File: src/rtl/seg7_pkg.sv
// Shared types and constants for the seven-segment scan driver.
// Holds the scan FSM state encoding and the hex segment table.
package seg7_pkg;

   typedef enum logic {
      SHOW  = 1'b0,
      BLANK = 1'b1
   } state_t;

   localparam logic [6:0] SEG_OFF = 7'h7F;

   // Active-low {g,f,e,d,c,b,a}; entry 0 is the rightmost slice.
   localparam logic [15:0][6:0] SEG_TABLE = {
      7'b0001110,  // F
      7'b0000110,  // E
      7'b0100001,  // d
      7'b1000110,  // C
      7'b0000011,  // b
      7'b0001000,  // A
      7'b0010000,  // 9
      7'b0000000,  // 8
      7'b1111000,  // 7
      7'b0000010,  // 6
      7'b0010010,  // 5
      7'b0011001,  // 4
      7'b0110000,  // 3
      7'b0100100,  // 2
      7'b1111001,  // 1
      7'b1000000   // 0
   };

endpackage

File: src/rtl/seg7_hex_decode.sv
// Combinational hex digit to active-low segment decoder.
// Pure table lookup so the top can register the result.
module seg7_hex_decode
   import seg7_pkg::*;
(
   input  logic [3:0] hex,
   output logic [6:0] seg
);

   assign seg = SEG_TABLE[hex];

endmodule

File: src/rtl/seg7_scan_driver.sv
// Four-digit multiplexed seven-segment driver with blanking gaps,
// frame-synchronous double-buffered updates and leading-zero blanking.
module seg7_scan_driver
   import seg7_pkg::*;
#(
   parameter int TICK_DIV     = 100000,
   parameter int BLANK_CYCLES = 1000
) (
   input  logic        Clkpin,
   input  logic        reset,
   input  logic [15:0] value,
   input  logic        load,
   input  logic [3:0]  dp_mask,
   input  logic        blank_lz,
   output logic        ready,
   output logic        frame_done,
   output logic [6:0]  SevenSegmentChar,
   output logic        dp_n,
   output logic [3:0]  DigitSelect
);

   localparam int MAXC = (TICK_DIV > BLANK_CYCLES) ? TICK_DIV : BLANK_CYCLES;
   localparam int PW   = $clog2(MAXC);

   localparam logic [PW-1:0] SHOW_END  = PW'(TICK_DIV - 1);
   localparam logic [PW-1:0] BLANK_END = PW'(BLANK_CYCLES - 1);

   state_t        state;
   logic [PW-1:0] presc;
   logic [1:0]    idx;

   logic [15:0]   disp_val;
   logic [3:0]    disp_dp;
   logic [15:0]   pend_val;
   logic [3:0]    pend_dp;
   logic          pend;

   logic          wrap;
   logic [3:0]    nib;
   logic          lz;
   logic          lz_blank;
   logic [6:0]    seg;

   assign wrap     = (state == BLANK) && (presc == BLANK_END) && (idx == 2'd3);
   assign ready    = ~pend;
   assign lz_blank = blank_lz & lz;

   // Select the active nibble and whether it is a leading zero.
   always_comb begin
      nib = disp_val[3:0];
      lz  = 1'b0;
      unique case (idx)
         2'd0: begin
            nib = disp_val[3:0];
            lz  = 1'b0;
         end
         2'd1: begin
            nib = disp_val[7:4];
            lz  = (disp_val[15:4] == 12'h000);
         end
         2'd2: begin
            nib = disp_val[11:8];
            lz  = (disp_val[15:8] == 8'h00);
         end
         2'd3: begin
            nib = disp_val[15:12];
            lz  = (disp_val[15:12] == 4'h0);
         end
      endcase
   end

   seg7_hex_decode u_dec (
      .hex (nib),
      .seg (seg)
   );

   // Scan FSM with registered pin outputs one cycle behind the state.
   always_ff @(posedge Clkpin or posedge reset) begin
      if (reset) begin
         state            <= SHOW;
         presc            <= '0;
         idx              <= 2'd0;
         DigitSelect      <= 4'b1111;
         SevenSegmentChar <= SEG_OFF;
         dp_n             <= 1'b1;
         frame_done       <= 1'b0;
      end else begin
         frame_done <= wrap;
         case (state)
            SHOW: begin
               DigitSelect      <= ~(4'b0001 << idx);
               SevenSegmentChar <= lz_blank ? SEG_OFF : seg;
               dp_n             <= ~disp_dp[idx];
               if (presc == SHOW_END) begin
                  state <= BLANK;
                  presc <= '0;
               end else begin
                  presc <= presc + 1'b1;
               end
            end
            BLANK: begin
               DigitSelect      <= 4'b1111;
               SevenSegmentChar <= SEG_OFF;
               dp_n             <= 1'b1;
               if (presc == BLANK_END) begin
                  state <= SHOW;
                  presc <= '0;
                  idx   <= idx + 2'd1;
               end else begin
                  presc <= presc + 1'b1;
               end
            end
         endcase
      end
   end

   // Double buffer: new data waits in pending until the frame wraps.
   always_ff @(posedge Clkpin or posedge reset) begin
      if (reset) begin
         disp_val <= 16'h0000;
         disp_dp  <= 4'h0;
         pend_val <= 16'h0000;
         pend_dp  <= 4'h0;
         pend     <= 1'b0;
      end else begin
         if (wrap && pend) begin
            disp_val <= pend_val;
            disp_dp  <= pend_dp;
         end
         if (load) begin
            pend_val <= value;
            pend_dp  <= dp_mask;
            pend     <= 1'b1;
         end else if (wrap) begin
            pend     <= 1'b0;
         end
      end
   end

endmodule

File: config.mk
export PLATFORM = ihp-sg13g2
export DESIGN_NAME = seg7_scan_driver
export DESIGN_NICKNAME = d
export VERILOG_FILES = /design/src/rtl/seg7_pkg.sv /design/src/rtl/seg7_hex_decode.sv /design/src/rtl/seg7_scan_driver.sv
export SDC_FILE = /design/constraint.sdc
export NUM_CORES = 1
export LEC_CHECK = 0
export BUFFER_PORTS_ARGS = -buffer_cell sg13g2_buf_2
export CORE_ASPECT_RATIO = 2
export CORE_MARGIN = 20
export CORE_UTILIZATION = 26
export DETAILED_ROUTE_END_ITERATION = 10
export HOLD_SLACK_MARGIN = 0.08
export PLACE_DENSITY_LB_ADDON = 0.08
export SYNTH_ARGS = -nofsm -noshare
export SYNTH_HDL_FRONTEND = slang
export SYNTH_SLANG_ARGS = --single-unit
File: constraint.sdc
create_clock -name Clkpin -period 1.86 [get_ports Clkpin]
set_input_delay 0.465 -clock Clkpin [delete_from_list [all_inputs] [get_ports Clkpin]]
set_output_delay 0.465 -clock Clkpin [all_outputs]
set_load 0.005 [all_outputs]
* Word level (Yosys, flattened, before mapping) *
Memory sizes are Yosys's and may differ from the RTL's.
Cells that the tools add are included.

storage, ports and cells
  input bits = 24
  output and inout bits = 14
  bits in read-only memories = 112
  register bits after elaboration = 74
  memories kept = 1

memory list
  memory            words  bits a word  read ports  clocked after Yosys merged registers in  write ports  line                   text
  (name not given)  16     7            1           0                                        0            seg7_hex_decode.sv:10  assign seg = SEG_TABLE[hex];

cells by class
  shifts and indexed selects = 1
  reductions and logical operators = 9
  $lt $le $gt $ge = 2
  add/subtract/negate cells = 2
  multiplexer cells = 17
  equality and inequality tests = 5
  bitwise logic cells = 5

operator list
  cell                     count
  $mux W17                 2
  $pmux W17 S2             1
  $add A17 B1 Y17 const B  1
  $eq A17 B10 Y1 const B   1
  $eq A17 B17 Y1 const B   1
  $pmux W4 S4              1
  $mux W7                  2
  $pmux W7 S2              1
  $logic_not A12 Y1        1
  $logic_not A8 Y1         1
  $pmux W4 S2              1
  $lt A4 B5 Y1 const B     1
  $mux W1                  5
  $eq A2 B2 Y1 const B     2
  $logic_not A4 Y1         1
  $not A4 Y4               1
  $pmux W1 S2              2
  $pmux W1 S4              1
  $shl A1 B2 Y4 const A    1
  $logic_and A1 B1 Y1      3
  $lt A2 B3 Y1 const B     1
  $not A1 Y1               3
  $add A2 B1 Y2 const B    1
  $bmux W1 S2              1
  other kinds (5)          5

* Longest topological paths before layout *
Gate-level depths: netlist of run 1.

  depth in word-level cells = 6
  depth in mapped cells = 6
  mapped depth without buffers = 5

* Modules after synthesis *
Synthesis of run 1 repeated with hierarchy kept, for this count alone.

unflattened totals
  cell total of the unflattened synthesis = 274
  area total of the unflattened synthesis = 6061.8 um^2

modules (own cells, without submodules)
  module            times used  sequential area each (um^2)  area each (um^2)  cells an instance
  seg7_scan_driver  1           3625.2                       5740.8            240
  seg7_hex_decode   1           0.0                          321.0             34

* Worst setup path before layout of run 1 *
OpenSTA, ideal clock, no wires.

  path kind = register to register
  start = register presc[11]
  end = register disp_val[13]
  setup slack = 517 ps
  clock period less this slack = 1343 ps
  path buffers = 1
  cell stages (with the launch flop) = 7
  data arrival time = 1225 ps
  required time = 1742 ps
  cell sequence = dfrbpq_1 > nor4_2 > nand3_1 > nor4_2 > nand4_1 > buf_4 > mux2_1

on the way
  word-level cells in the longest chain between the ends = 4

ends and longest elaborated chain
  what                              line                     text
  from (decl)                       seg7_scan_driver.sv:29   logic [PW-1:0] presc;
  from (signal assigned)            seg7_scan_driver.sv:98   presc <= presc + 1'b1;
  from (signal assigned)            seg7_scan_driver.sv:110  presc <= presc + 1'b1;
  $eq A17 B10 Y1                    seg7_scan_driver.sv:44   assign wrap = (state == BLANK) && (presc == BLANK_END) && (idx == 2'd3);
  $logic_and A1 B1 Y1 (2 in a row)  seg7_scan_driver.sv:44
  $logic_and A1 B1 Y1               seg7_scan_driver.sv:126  if (wrap && pend) begin
  to (signal assigned)              seg7_scan_driver.sv:127  disp_val <= pend_val;
  to (decl)                         seg7_scan_driver.sv:32   logic [15:0] disp_val;

No other way between the ends.
A chain may end at the register's enable or synchronous reset.

* Worst setup path after layout of run 1 *
  start = register presc[11]
  end = register disp_val[4]

Same word-level chain as after synthesis.

==> impl_metrics.csv, run 1 <==
group,metric,value,unit
worst_setup_path,worst-setup-path-type,"flop to flop",
worst_setup_path,cpMostUsedCell,"nor4_2",
layout,final_cell_mix,"74 x dfrbpq_1, 41 x mux2_1, 39 x buf_2",
floorplanning,fp.dieH,254.0,um
global_routing,metal4_usage,0,%
run,cap_violations,0,
worst_setup_path,critPathCaptureType,"flop",
clock_tree,cts_buffers,17,
sta,min_period,1.547,ns
synthesis,synth_cell_types,26,
layout,diodes,0,
clock_tree,clk_latency,0.30,ns
clock_tree,cts-root-buf,"buf_8",
layout,drive_gt1_share,17.63,%
floorplanning,rows,55,
global_routing,busiest_layer,"Metal2",
floorplanning,taps,0,
synthesis,synth_seq_cells,74,
routing,vias,2077,
routing,drc_errors,0,
routing,wl_per_cell,31.03,um
global_routing,grt_util_all_layers,4.252,%
routing,firstDrtPassIters,4,
sta,skew,0.007996,ns
floorplanning,dieArea,37340,sq um
synthesis,synth_area,5953,sq um
global_routing,grt_pass1_wl,16.53,mm
status,status,"complete, but fails checks",
placed_design,place_hpwl,8.533,mm
synthesis,ys_warn_count,1,
routing,wirelength,10.74,mm
floorplanning,core,22150,sq um
global_routing,first_global_vias,2217,
layout,post-route-cell-area,7196,sq um
clock_tree,cts_sinks,74,
synthesis,avgSynthCellArea,22.13,sq um
routing,route.antenna.remaining_nets,0,
sta,timing.fmax,0.6462,GHz
hold_path,hold_path.class,"flop to flop",
status,violations,"fanout limit",
sta,rsz0062_at_grt,"no",
floorplanning,die_width,147.0,um
placed_design,finalWeightedCongestion,0.4851,
clock_tree,cts_tree,"built",
sta,setup_tns,0,ns
worst_setup_path,max_stage_delay,0.24,ns
synthesis,synth_fp_nets,293,
floorplanning,initial_core_util,26.87,%
placed_design,pre_cts_slack,0.3007,ns
sta,drv_fanout,1,
synthesis,syn_inst,269,
worst_setup_path,crit_chain,"nor4_2 > nand3_1 > nor4_2 > nand4_1 > buf_2 > buf_1 > mux2_1",
global_routing,grt_max_degree,17,
clock_tree,cts_setup_buffers,0,
power,peakVddDrop,15960,uV
sta,setup_viol,0,
power,powerDensity,567.6,nW/um^2
routing,vias_per_cell,6.003,
clock_tree,ctsResizeCount,0,
sta,finalMaxSlewViolations,0,
synthesis,synth_area_leaders,"dfrbpq_1 61%, mux2_1 12%, mux4_1 3.2%",
routing,drt_iter0_drc,104,
sta,post-route-period-util,83.19,%
placed_design,placed_cell_area,6414,sq um
worst_setup_path,cp_max_fo,8,
sta,final.setup.worst_slack,0.3126,ns
power,p_leak,0.9753,uW
synthesis,yosysTopAreaCellShare,60.90,%
clock_tree,hold_buffers,0,
placed_design,portBuffers,37,
synthesis,ys_seq_area_share,60.90,%
layout,fin_nets,366,
floorplanning,ios,38,
layout,mostFrequentLayoutCell,"dfrbpq_1",
layout,syn2layout_area_growth,20.88,%
global_routing,antenna_found_initial,0,
sta,finalHoldViolCount,0,
worst_setup_path,cp_slowest_cell,"nand3_1",
worst_setup_path,arrival,1.72,ns
global_routing,grt_overflow,0,
synthesis,synth_area_leader_cell,"dfrbpq_1",
clock_tree,cts.clk_slew.worst_paths,0.03,ns
global_routing,grtUsagemetal3,6.092,%
worst_setup_path,cp.required,2.03,ns
sta,tightest_slew,0.3049,ns
clock_tree,cts_buffer_depth,2,
sta,relSlewSlack,87.84,%
global_routing,metal2_usage,11.54,%
clock_tree,htree_levels,4,
worst_setup_path,start_kind,"flop",
-- critical path, delay by kind of cell (launching register included) --
kind | cells | cell delay [ns]
simple gates | 4 | 0.72
buf+inv | 2 | 0.33
flops | 1 | 0.21
mux | 1 | 0.17
-- synthesized netlist by cell type --
cell type / number
dfrbpq_1: 74
mux2_1: 41
inv_1: 23
nand2_1: 17
nor2_1: 17
nor3_1: 12
xnor2_1: 11
nand4_1: 7
nor4_1: 7
o21ai_1: 6
xor2_1: 6
and2_1: 5
buf_1: 5
mux4_1: 5
nand2b_1: 5
nand3_1: 5
a21oi_1: 4
or2_1: 4
a221oi_1: 3
and3_1: 3
buf_2: 2
buf_4: 2
nor4_2: 2
a21o_1: 1
and4_1: 1
or4_1: 1
-- through the flow --
stage	total power (uW)	hold slack, ns	cells	utilization, %
floorplan	2231	0.2678	269	-
global placement	2273	0.2830	323	28.95
detailed placement	2272	0.2849	323	28.95
CTS	4124	0.2956	346	32.48
global route	4197	0.3091	346	32.48
finish	4084	0.2927	346	32.48
-- flip-flops by register name (all words and copies together) (netlist names) --
| signal | cells |
|---|---|
| DigitSelect | 4 |
| SevenSegmentChar | 7 |
| disp_dp | 4 |
| disp_val | 16 |
| dp_n | 1 |
| frame_done | 1 |
| idx | 2 |
| pend | 1 |
| pend_dp | 4 |
| pend_val | 16 |
| presc | 17 |
| state | 1 |
-- worst paths after layout --
kind                       depth (start not counted)                  endpoint           startpoint  slack (ns)
setup / recovery                                   7   disp_val[4]$_DFFE_PP0P_  presc[11]$_DFF_PP0_        0.31
hold / removal                                     1        presc[2]$_DFF_PP0_   presc[2]$_DFF_PP0_        0.29
setup reg to reg                                   7   disp_val[4]$_DFFE_PP0P_  presc[11]$_DFF_PP0_        0.31
hold reg to reg                                    1        presc[2]$_DFF_PP0_   presc[2]$_DFF_PP0_        0.29
max in group asynchronous                          4  pend_val[11]$_DFFE_PP0P_                reset        1.00
min in group asynchronous                          2    disp_dp[2]$_DFFE_PP0P_                reset        0.43
-- layout make-up --
cell class              count  area, sq um
clock buffers              17        749.3
clock inverters             6        32.66
fillers                  1446        14960
inverters                  23        127.0
multi-input cells         163         2119
flip-flops and latches     74         3625
repair buffers             63        542.5
-- layer usage --
metal | part of all wire, % | vias up | wire length (um)
Metal2 | 58 | 907 | 6205
Metal3 | 40 | 21 | 4338
Metal4 | 1.8 | 0 | 193
Metal5 | 0 | - | 0
Metal1 | - | 1149 | -
-- cells by family (layout without fill, tap and decap cells) --
family                    Yosys count  after routing  share of synthesized area [%]
AOI/OAI and AO/OA                  14             14                          2.469
and+or+nand+nor                    86             86                          13.29
muxes                              46             46                          15.70
DFF                                74             74                          60.90
xor gates and xnor gates           17             17                          4.145
buffers and inverters              32            109                          3.505
-- power breakdown --
| part | total, uW | switching (uW) | internal [uW] |
|---|---|---|---|
| clock network | 1830 | 539 | 1290 |
| registers | 2170 | 13.7 | 2160 |
| logic | 78.7 | 35.3 | 43.4 |
Power figures use the tool's default switching activity.
==> run 2: changes to the inputs <==
--- a/config.mk
+++ b/config.mk
@@ -5,6 +5,7 @@
 export SDC_FILE = /design/constraint.sdc
 export NUM_CORES = 1
 export LEC_CHECK = 0
+export ABC_AREA = 1
 export BUFFER_PORTS_ARGS = -buffer_cell sg13g2_buf_2
 export CORE_ASPECT_RATIO = 2
 export CORE_MARGIN = 20
==> constraint.sdc (replaced) <==
create_clock -name Clkpin -period 1.2 [get_ports Clkpin]
set_input_delay 0.3 -clock Clkpin [delete_from_list [all_inputs] [get_ports Clkpin]]
set_output_delay 0.3 -clock Clkpin [all_outputs]
set_load 0.005 [all_outputs]
==> impl_metrics.csv, run 2 <==
group,metric,value,unit
power,power_switching,945.5,uW
routing,firstDrtPassIters,4,
worst_setup_path,cp_max_fo,5,
routing,wl_per_cell,22.25,um
global_routing,grtUsagemetal3,6.356,%
layout,final_cell_mix,"87 x buf_1, 67 x inv_1, 64 x dfrbpq_1",
global_routing,grt_max_degree,17,
clock_tree,cts_tree,"built",
sta,drv_fanout,1,
global_routing,busiest_layer,"Metal2",
floorplanning,fp.dieH,254.1,um
routing,wl_metal2,6.899,mm
sta,timing.fmax,0.8011,GHz
routing,vias,2710,
power,switching_share,14.69,%
floorplanning,initial_core_util,26.89,%
synthesis,yosys_most_used_dff,"dfrbpq_1",
sta,setup_viol,21,
synthesis,ys_seq_area_share,60.86,%
sta,finalMaxSlewViolations,0,
sta,rsz0062_at_grt,"yes",
power,power.share.combinational,2.2,%
sta,final.setup.worst_slack,-0.04828,ns
worst_setup_path,cp.required,1.36,ns
routing,dr_wl_metal3,4.492,mm
sta,skew,0.01041,ns
layout,fin_nets,543,
sta,min_period,1.248,ns
worst_setup_path,crit_chain,"nand3_1 > nor4_2 > nand4_1 > nor3_2 > nand2_2 > buf_2 > buf_2 > o21ai_1",
placed_design,place_hpwl,9.378,mm
global_routing,grt_util_all_layers,4.623,%
clock_tree,hold_buffers,0,
power,pwr-share-clk,45.8,%
layout,instances_no_fill,532,
synthesis,yosys.cell_count.top_type,"dfrbpq_1",
power,powerDensity,772.4,nW/um^2
global_routing,grt_pass1_wl,18.57,mm
run,cap_violations,0,
floorplanning,die_width,147.0,um
layout,postLayoutCoreUtil,37.62,%
global_routing,metal4_usage,0,%
clock_tree,cts-root-buf,"buf_8",
global_routing,first_global_vias,2861,
layout,largestRegisters,"presc x17, disp_val x16, pend_val x16",
routing,wl_metal4,443,um
worst_setup_path,arrival,1.41,ns
power,cell_internal_pwr,5491,uW
sta,tightest_slew,0.2523,ns
floorplanning,core,22150,sq um
power,peakVddDrop,13760,uV
clock_tree,htree_levels,4,
synthesis,synth_seq_cells,74,
placed_design,dp.cells,484,
worst_setup_path,start_kind,"flop",
placed_design,finalWeightedCongestion,0.4877,
clock_tree,cts_buffers,17,
layout,mostFrequentLayoutCell,"buf_1",
floorplanning,rows,55,
clock_tree,clk_latency,0.30,ns
sta,relSlewSlack,89.94,%
synthesis,synth_area_leader_cell,"dfrbpq_1",
worst_setup_path,critPathCaptureType,"flop",
worst_setup_path,max_stage_delay,0.18,ns
synthesis,yosysTopAreaCellShare,60.86,%
floorplanning,taps,0,
synthesis,syn_inst,365,
global_routing,antenna_found_initial,0,
layout,largest_reg_flops,17,
clock_tree,cts.clk_slew.worst_paths,0.03,ns
power,seq_power_share,52.1,%
layout,top_register,"presc",
sta,hold_slack,0.1658,ns
synthesis,synth_area,5957,sq um
synthesis,synth_cell_types,24,
floorplanning,dieArea,37350,sq um
placed_design,portBuffers,37,
clock_tree,cts_buffer_depth,2,
global_routing,metal2_usage,12.89,%
routing,vias_per_cell,5.094,
synthesis,synth_area_leaders,"dfrbpq_1 61%, o21ai_1 7.6%, nand2_1 7.2%",
synthesis,synth_fp_nets,389,
status,violations,"fanout limit, setup timing",
routing,wirelength,11.84,mm
placed_design,pre_cts_slack,-0.1375,ns
synthesis,avgSynthCellArea,16.32,sq um
sta,finalHoldViolCount,0,
worst_setup_path,cpMostUsedCell,"buf_2",
hold_path,hold_path.class,"input pin to flop",
sta,post-route-period-util,104.0,%
status,status,"complete, but fails checks",
layout,drive_gt1_share,27.44,%
worst_setup_path,worst-setup-path-type,"flop to flop",
synthesis,ys_warn_count,1,
global_routing,grt_overflow,0,
clock_tree,cts_sinks,74,
routing,drc_errors,0,
layout,fillers,1466,
routing,route.antenna.remaining_nets,0,
worst_setup_path,cp_slowest_cell,"dfrbpq_2",
floorplanning,ios,38,
power,p_leak,0.9049,uW
routing,drt_iter0_drc,104,
layout,diodes,0,
layout,syn2layout_area_growth,39.90,%
synthesis,yosys-top-cells-count,"74 x dfrbpq_1, 69 x inv_1, 59 x nand2_1",
power,total_power,6437,uW
[run 2: changes by cell type in the layout (fill, tap and decap cells not counted), moves of 6 or more]
cell	change
mux2_1	-41
xnor2_1	-6
buf_1	+65
nor2_2	+10
o21ai_1	+44
buf_2	+12
nor3_2	+15
inv_1	+39
dfrbpq_2	+10
nand2_1	+34
buf_8	+12
dfrbpq_1	-10
nand2_2	+10
[run 2: metal layers]
metal   vias up  share of wire [%]
Metal1     1568                  -
Metal2     1101                 58
Metal3       41                 38
Metal4        0                3.7
Metal5        -                  0
[run 2: cell families (layout without fill, tap and decap cells)]
kind of cell / count (synthesis) / count (layout) / share of synthesized area, %
simple gates: 137 / 137 / 19.16
buf+inv: 79 / 246 / 7.524
flops: 74 / 74 / 60.86
compound gates: 68 / 68 / 10.75
xor+xnor: 7 / 7 / 1.706
[run 2: metrics by stage]
stage,cell area [sq um],TNS (ns)
3_3_place_gp,6980,-2.754
4_1_cts,7900,-1.076
3_5_place_dp,6980,-2.654
6_report,8334,-0.7055
2_1_floorplan,5960,-0.3206
5_1_grt,8334,-5.224
[run 2: layout make-up]
class,instances,area [sq um],area share [%]
clock inverters,6,32.66,0.3919
clock buffers,26,814.7,9.776
repair buffers,145,1370,16.44
inverters,69,397.4,4.768
multi-input cells,212,2076,24.91
flip-flops and latches,74,3643,43.72
[run 2: power groups by stage]
stage	clock, uW	combinational (uW)	sequential (uW)
finish	2950	139	3350
global route	3140	163	3350
CTS	3020	144	3350
detailed placement	0	144	3380
global placement	0	144	3380
floorplan	0	74.0	3380
[run 2: final timing paths]
path,to,cells past startpoint,slack [ns],from
worst min-delay path,pend_dp[0]$_DFFE_PP0P_,3,0.17,dp_mask[0]
worst max register to register,disp_val[5]$_DFFE_PP0P_,8,-0.05,presc[8]$_DFF_PP0_
max in group asynchronous,presc[8]$_DFF_PP0_,3,0.58,reset
min in group asynchronous,presc[14]$_DFF_PP0_,2,0.30,reset
worst max-delay path,disp_val[5]$_DFFE_PP0P_,8,-0.05,presc[8]$_DFF_PP0_
worst min register to register,presc[2]$_DFF_PP0_,1,0.28,presc[2]$_DFF_PP0_
[run 2: timing repair]
| item | 4_1_cts | 5_1_grt |
|---|---|---|
| pin swaps | 5 | 16 |
| resized for setup | 8 | 64 |
| setup buffers | 5 | 13 |
| endpoints found under the setup margin | 34 | 43 |
[run 2: critical path: cells and delay by family (launching register included)]
kind / cells / cell delay [ns]
AOI/OAI and AO/OA: 1 / 0.07
and+or+nand+nor: 5 / 0.66
buffers and inverters: 2 / 0.20
DFF: 1 / 0.18
==> run 3: changes to the inputs <==
--- a/config.mk
+++ b/config.mk
@@ -15,4 +15,5 @@
 export PLACE_DENSITY_LB_ADDON = 0.08
 export SYNTH_ARGS = -nofsm -noshare
 export SYNTH_HDL_FRONTEND = slang
+export SYNTH_HIERARCHICAL = 1
 export SYNTH_SLANG_ARGS = --single-unit
==> impl_metrics.csv, run 3 <==
group,metric,value,unit
placed_design,portBuffers,37,
synthesis,synth_cell_types,28,
synthesis,ys_warn_count,4,
clock_tree,cts_buffer_depth,2,
worst_setup_path,r2r_end,"disp_val[4]$_DFFE_PP0P_",
synthesis,yosysTopAreaCellShare,59.66,%
worst_setup_path,cp_max_fo,8,
clock_tree,cts_tree,"built",
layout,post-route-cell-area,8510,sq um
synthesis,synth_seq_cells,74,
synthesis,synth_area,6076,sq um
floorplanning,taps,0,
global_routing,grt_util_all_layers,4.684,%
placed_design,place_hpwl,9.407,mm
routing,firstDrtPassIters,4,
power,peakVddDrop,8528,uV
floorplanning,fp.dieH,256.2,um
synthesis,synth-simple-area-share,21.02,%
sta,final.setup.worst_slack,-0.1177,ns
global_routing,grt_max_degree,17,
clock_tree,cts_buffers,17,
sta,finalMaxSlewViolations,0,
synthesis,yosys.cell_count.top_type,"dfrbpq_1",
routing,wl_per_cell,23.16,um
status,status,"complete, but fails checks",
clock_tree,htree_levels,4,
power,power_switching,927.9,uW
sta,rsz0062_at_grt,"yes",
floorplanning,die_width,148.1,um
global_routing,grt_pass1_wl,18.98,mm
routing,drt_iter0_drc,132,
placed_design,finalWeightedCongestion,0.4942,
worst_setup_path,worst-setup-path-type,"flop to flop",
synthesis,synth_area_leaders,"dfrbpq_1 60%, nand2_1 7.9%, o21ai_1 7.2%",
sta,setup_viol,23,
sta,skew,0.005845,ns
synthesis,ys_seq_area_share,59.66,%
synthesis,yosys_most_used_dff,"dfrbpq_1",
sta,drv_fanout,1,
routing,vias,2821,
worst_setup_path,rrSetupSlack,-0.12,ns
routing,wirelength,12.25,mm
sta,timing.fmax,0.7589,GHz
global_routing,first_global_vias,2939,
worst_setup_path,critPathLaunch,"presc[3]$_DFF_PP0_",
worst_setup_path,start_kind,"flop",
synthesis,synth_fp_nets,392,
power,seq_power_share,52.9,%
power,pwr-share-clk,44.9,%
synthesis,yosys-top-cells-count,"74 x dfrbpq_1, 66 x nand2_1, 56 x inv_1",
routing,route.antenna.remaining_nets,0,
synthesis,synth_area_leader_cell,"dfrbpq_1",
layout,regArea,3638,sq um
synthesis,avgSynthCellArea,16.51,sq um
sta,setup_tns,-2.204,ns
clock_tree,cts.clk_slew.worst_paths,0.03,ns
sta,post-route-period-util,109.8,%
power,p_leak,0.9403,uW
routing,vias_per_cell,5.333,
power,switching_share,14.65,%
layout,drive_gt1_share,28.36,%
run,cap_violations,0,
floorplanning,rows,56,
worst_setup_path,critPathCaptureType,"flop",
layout,largestRegisters,"presc x17, disp_val x16, pend_val x16",
global_routing,grt_overflow,0,
synthesis,synthXorXnorAreaFrac,1.911,%
placed_design,placed_cell_area,7096,sq um
layout,diodes,0,
floorplanning,initial_core_util,26.70,%
synthesis,syn_inst,368,
synthesis,synth_mux_area_share,0,%
status,violations,"fanout limit, setup timing",
worst_setup_path,rr_worst_depth,8,
worst_setup_path,arrival,1.48,ns
power,powerDensity,744.4,nW/um^2
layout,largest_reg_flops,17,
clock_tree,clk_latency,0.29,ns
layout,mostFrequentLayoutCell,"buf_1",
synthesis,synth_compound_area_share,9.908,%
hold_path,hold_path.class,"input pin to flop",
clock_tree,cts-root-buf,"buf_8",
worst_setup_path,cp.required,1.36,ns
power,cell_internal_pwr,5406,uW
sta,min_period,1.318,ns
clock_tree,cts_sinks,74,
power,power.share.combinational,2.2,%
floorplanning,dieArea,37940,sq um
layout,syn2layout_area_growth,40.04,%
floorplanning,ios,38,
floorplanning,core,22760,sq um
sta,tightest_slew,0.2238,ns
routing,drc_errors,0,
worst_setup_path,cp-endpoint,"disp_val[4]$_DFFE_PP0P_",
clock_tree,hold_buffers,0,
global_routing,antenna_found_initial,0,
layout,top_register,"presc",
layout,fin_nets,549,
sta,relSlewSlack,91.08,%
worst_setup_path,worstReg2RegStart,"presc[3]$_DFF_PP0_",
layout,final_cell_mix,"76 x buf_1, 67 x dfrbpq_1, 57 x inv_1",
layout,multiInputGateArea,2128,sq um
synthesis,synth_comb_area_leader,"simple AND/OR/NAND/NOR gates",
power,total_power,6335,uW
layout,fillers,1490,
sta,finalHoldViolCount,0,
-- run 3: repair_timing --
item                                    4_1_cts  5_1_grt
setup buffers                                17       16
cloned                                        0        0
pin swaps                                     3       19
gates resized for setup                      14       54
endpoints found under the setup margin       34       43
-- run 3: metal layers --
layer / global-route usage, % / vias up / routed length (um)
Metal5: 0 / - / 38
Metal4: 0 / 2 / 438
Metal3: 6.461 / 60 / 4624
Metal2: 13.06 / 1176 / 7149
Metal1: - / 1583 / -
-- run 3: how the worst min path moves through the flow --
| stage | from | endpoint | slack [ns] | cells after the start |
|---|---|---|---|---|
| after floorplan | presc[0]$_DFF_PP0_ | presc[0]$_DFF_PP0_ | 0.24 | 1 |
| after global placement | presc[2]$_DFF_PP0_ | presc[2]$_DFF_PP0_ | 0.27 | 1 |
| after detailed placement | presc[2]$_DFF_PP0_ | presc[2]$_DFF_PP0_ | 0.27 | 1 |
| after CTS | dp_mask[0] | pend_dp[0]$_DFFE_PP0P_ | 0.14 | 3 |
| after global routing | value[14] | pend_val[14]$_DFFE_PP0P_ | 0.14 | 3 |
| final | dp_mask[0] | pend_dp[0]$_DFFE_PP0P_ | 0.17 | 3 |
-- run 3: kinds of logic (layout without fill, tap and decap cells) --
group,count (synthesis),after routing
AOI/OAI and AO/OA,64,64
DFF,74,74
xor gates and xnor gates,8,8
buffers and inverters,72,233
and+or+nand+nor,150,150
-- run 3: final cells by class --
class	instances	area share (%)
repair buffers	149	18.68
multi-input cells	222	25.01
clock buffers	17	8.806
flip-flops and latches	74	42.75
inverters	61	4.371
clock inverters	6	0.3838
-- run 3: worst max-delay path, cell delays in order, from the launching register on --
cell	delay (ns)
dfrbpq_2	0.20
buf_1	0.08
nor4_2	0.15
nand4_1	0.20
nor2_2	0.10
nand3_1	0.13
buf_8	0.15
buf_16	0.09
o21ai_1	0.08
-- run 3: per-stage QoR --
step	worst slack (ns)	hold slack [ns]	instances	util [%]
2_1_floorplan	-0.1493	0.2445	368	-
3_3_place_gp	-0.1266	0.2748	481	31.18
3_5_place_dp	-0.1107	0.2714	481	31.18
4_1_cts	-0.06351	0.1418	521	35.47
5_1_grt	-0.2156	0.1388	529	37.39
6_report	-0.1177	0.1669	529	37.39
-- run 3: power by group through the flow --
stage | logic (uW) | registers [uW] | clock network [uW]
3_5_place_dp | 145 | 3380 | 0
2_1_floorplan | 73.5 | 3380 | 0
3_3_place_gp | 142 | 3380 | 0
5_1_grt | 162 | 3350 | 3020
6_report | 140 | 3350 | 2840
4_1_cts | 145 | 3350 | 2920
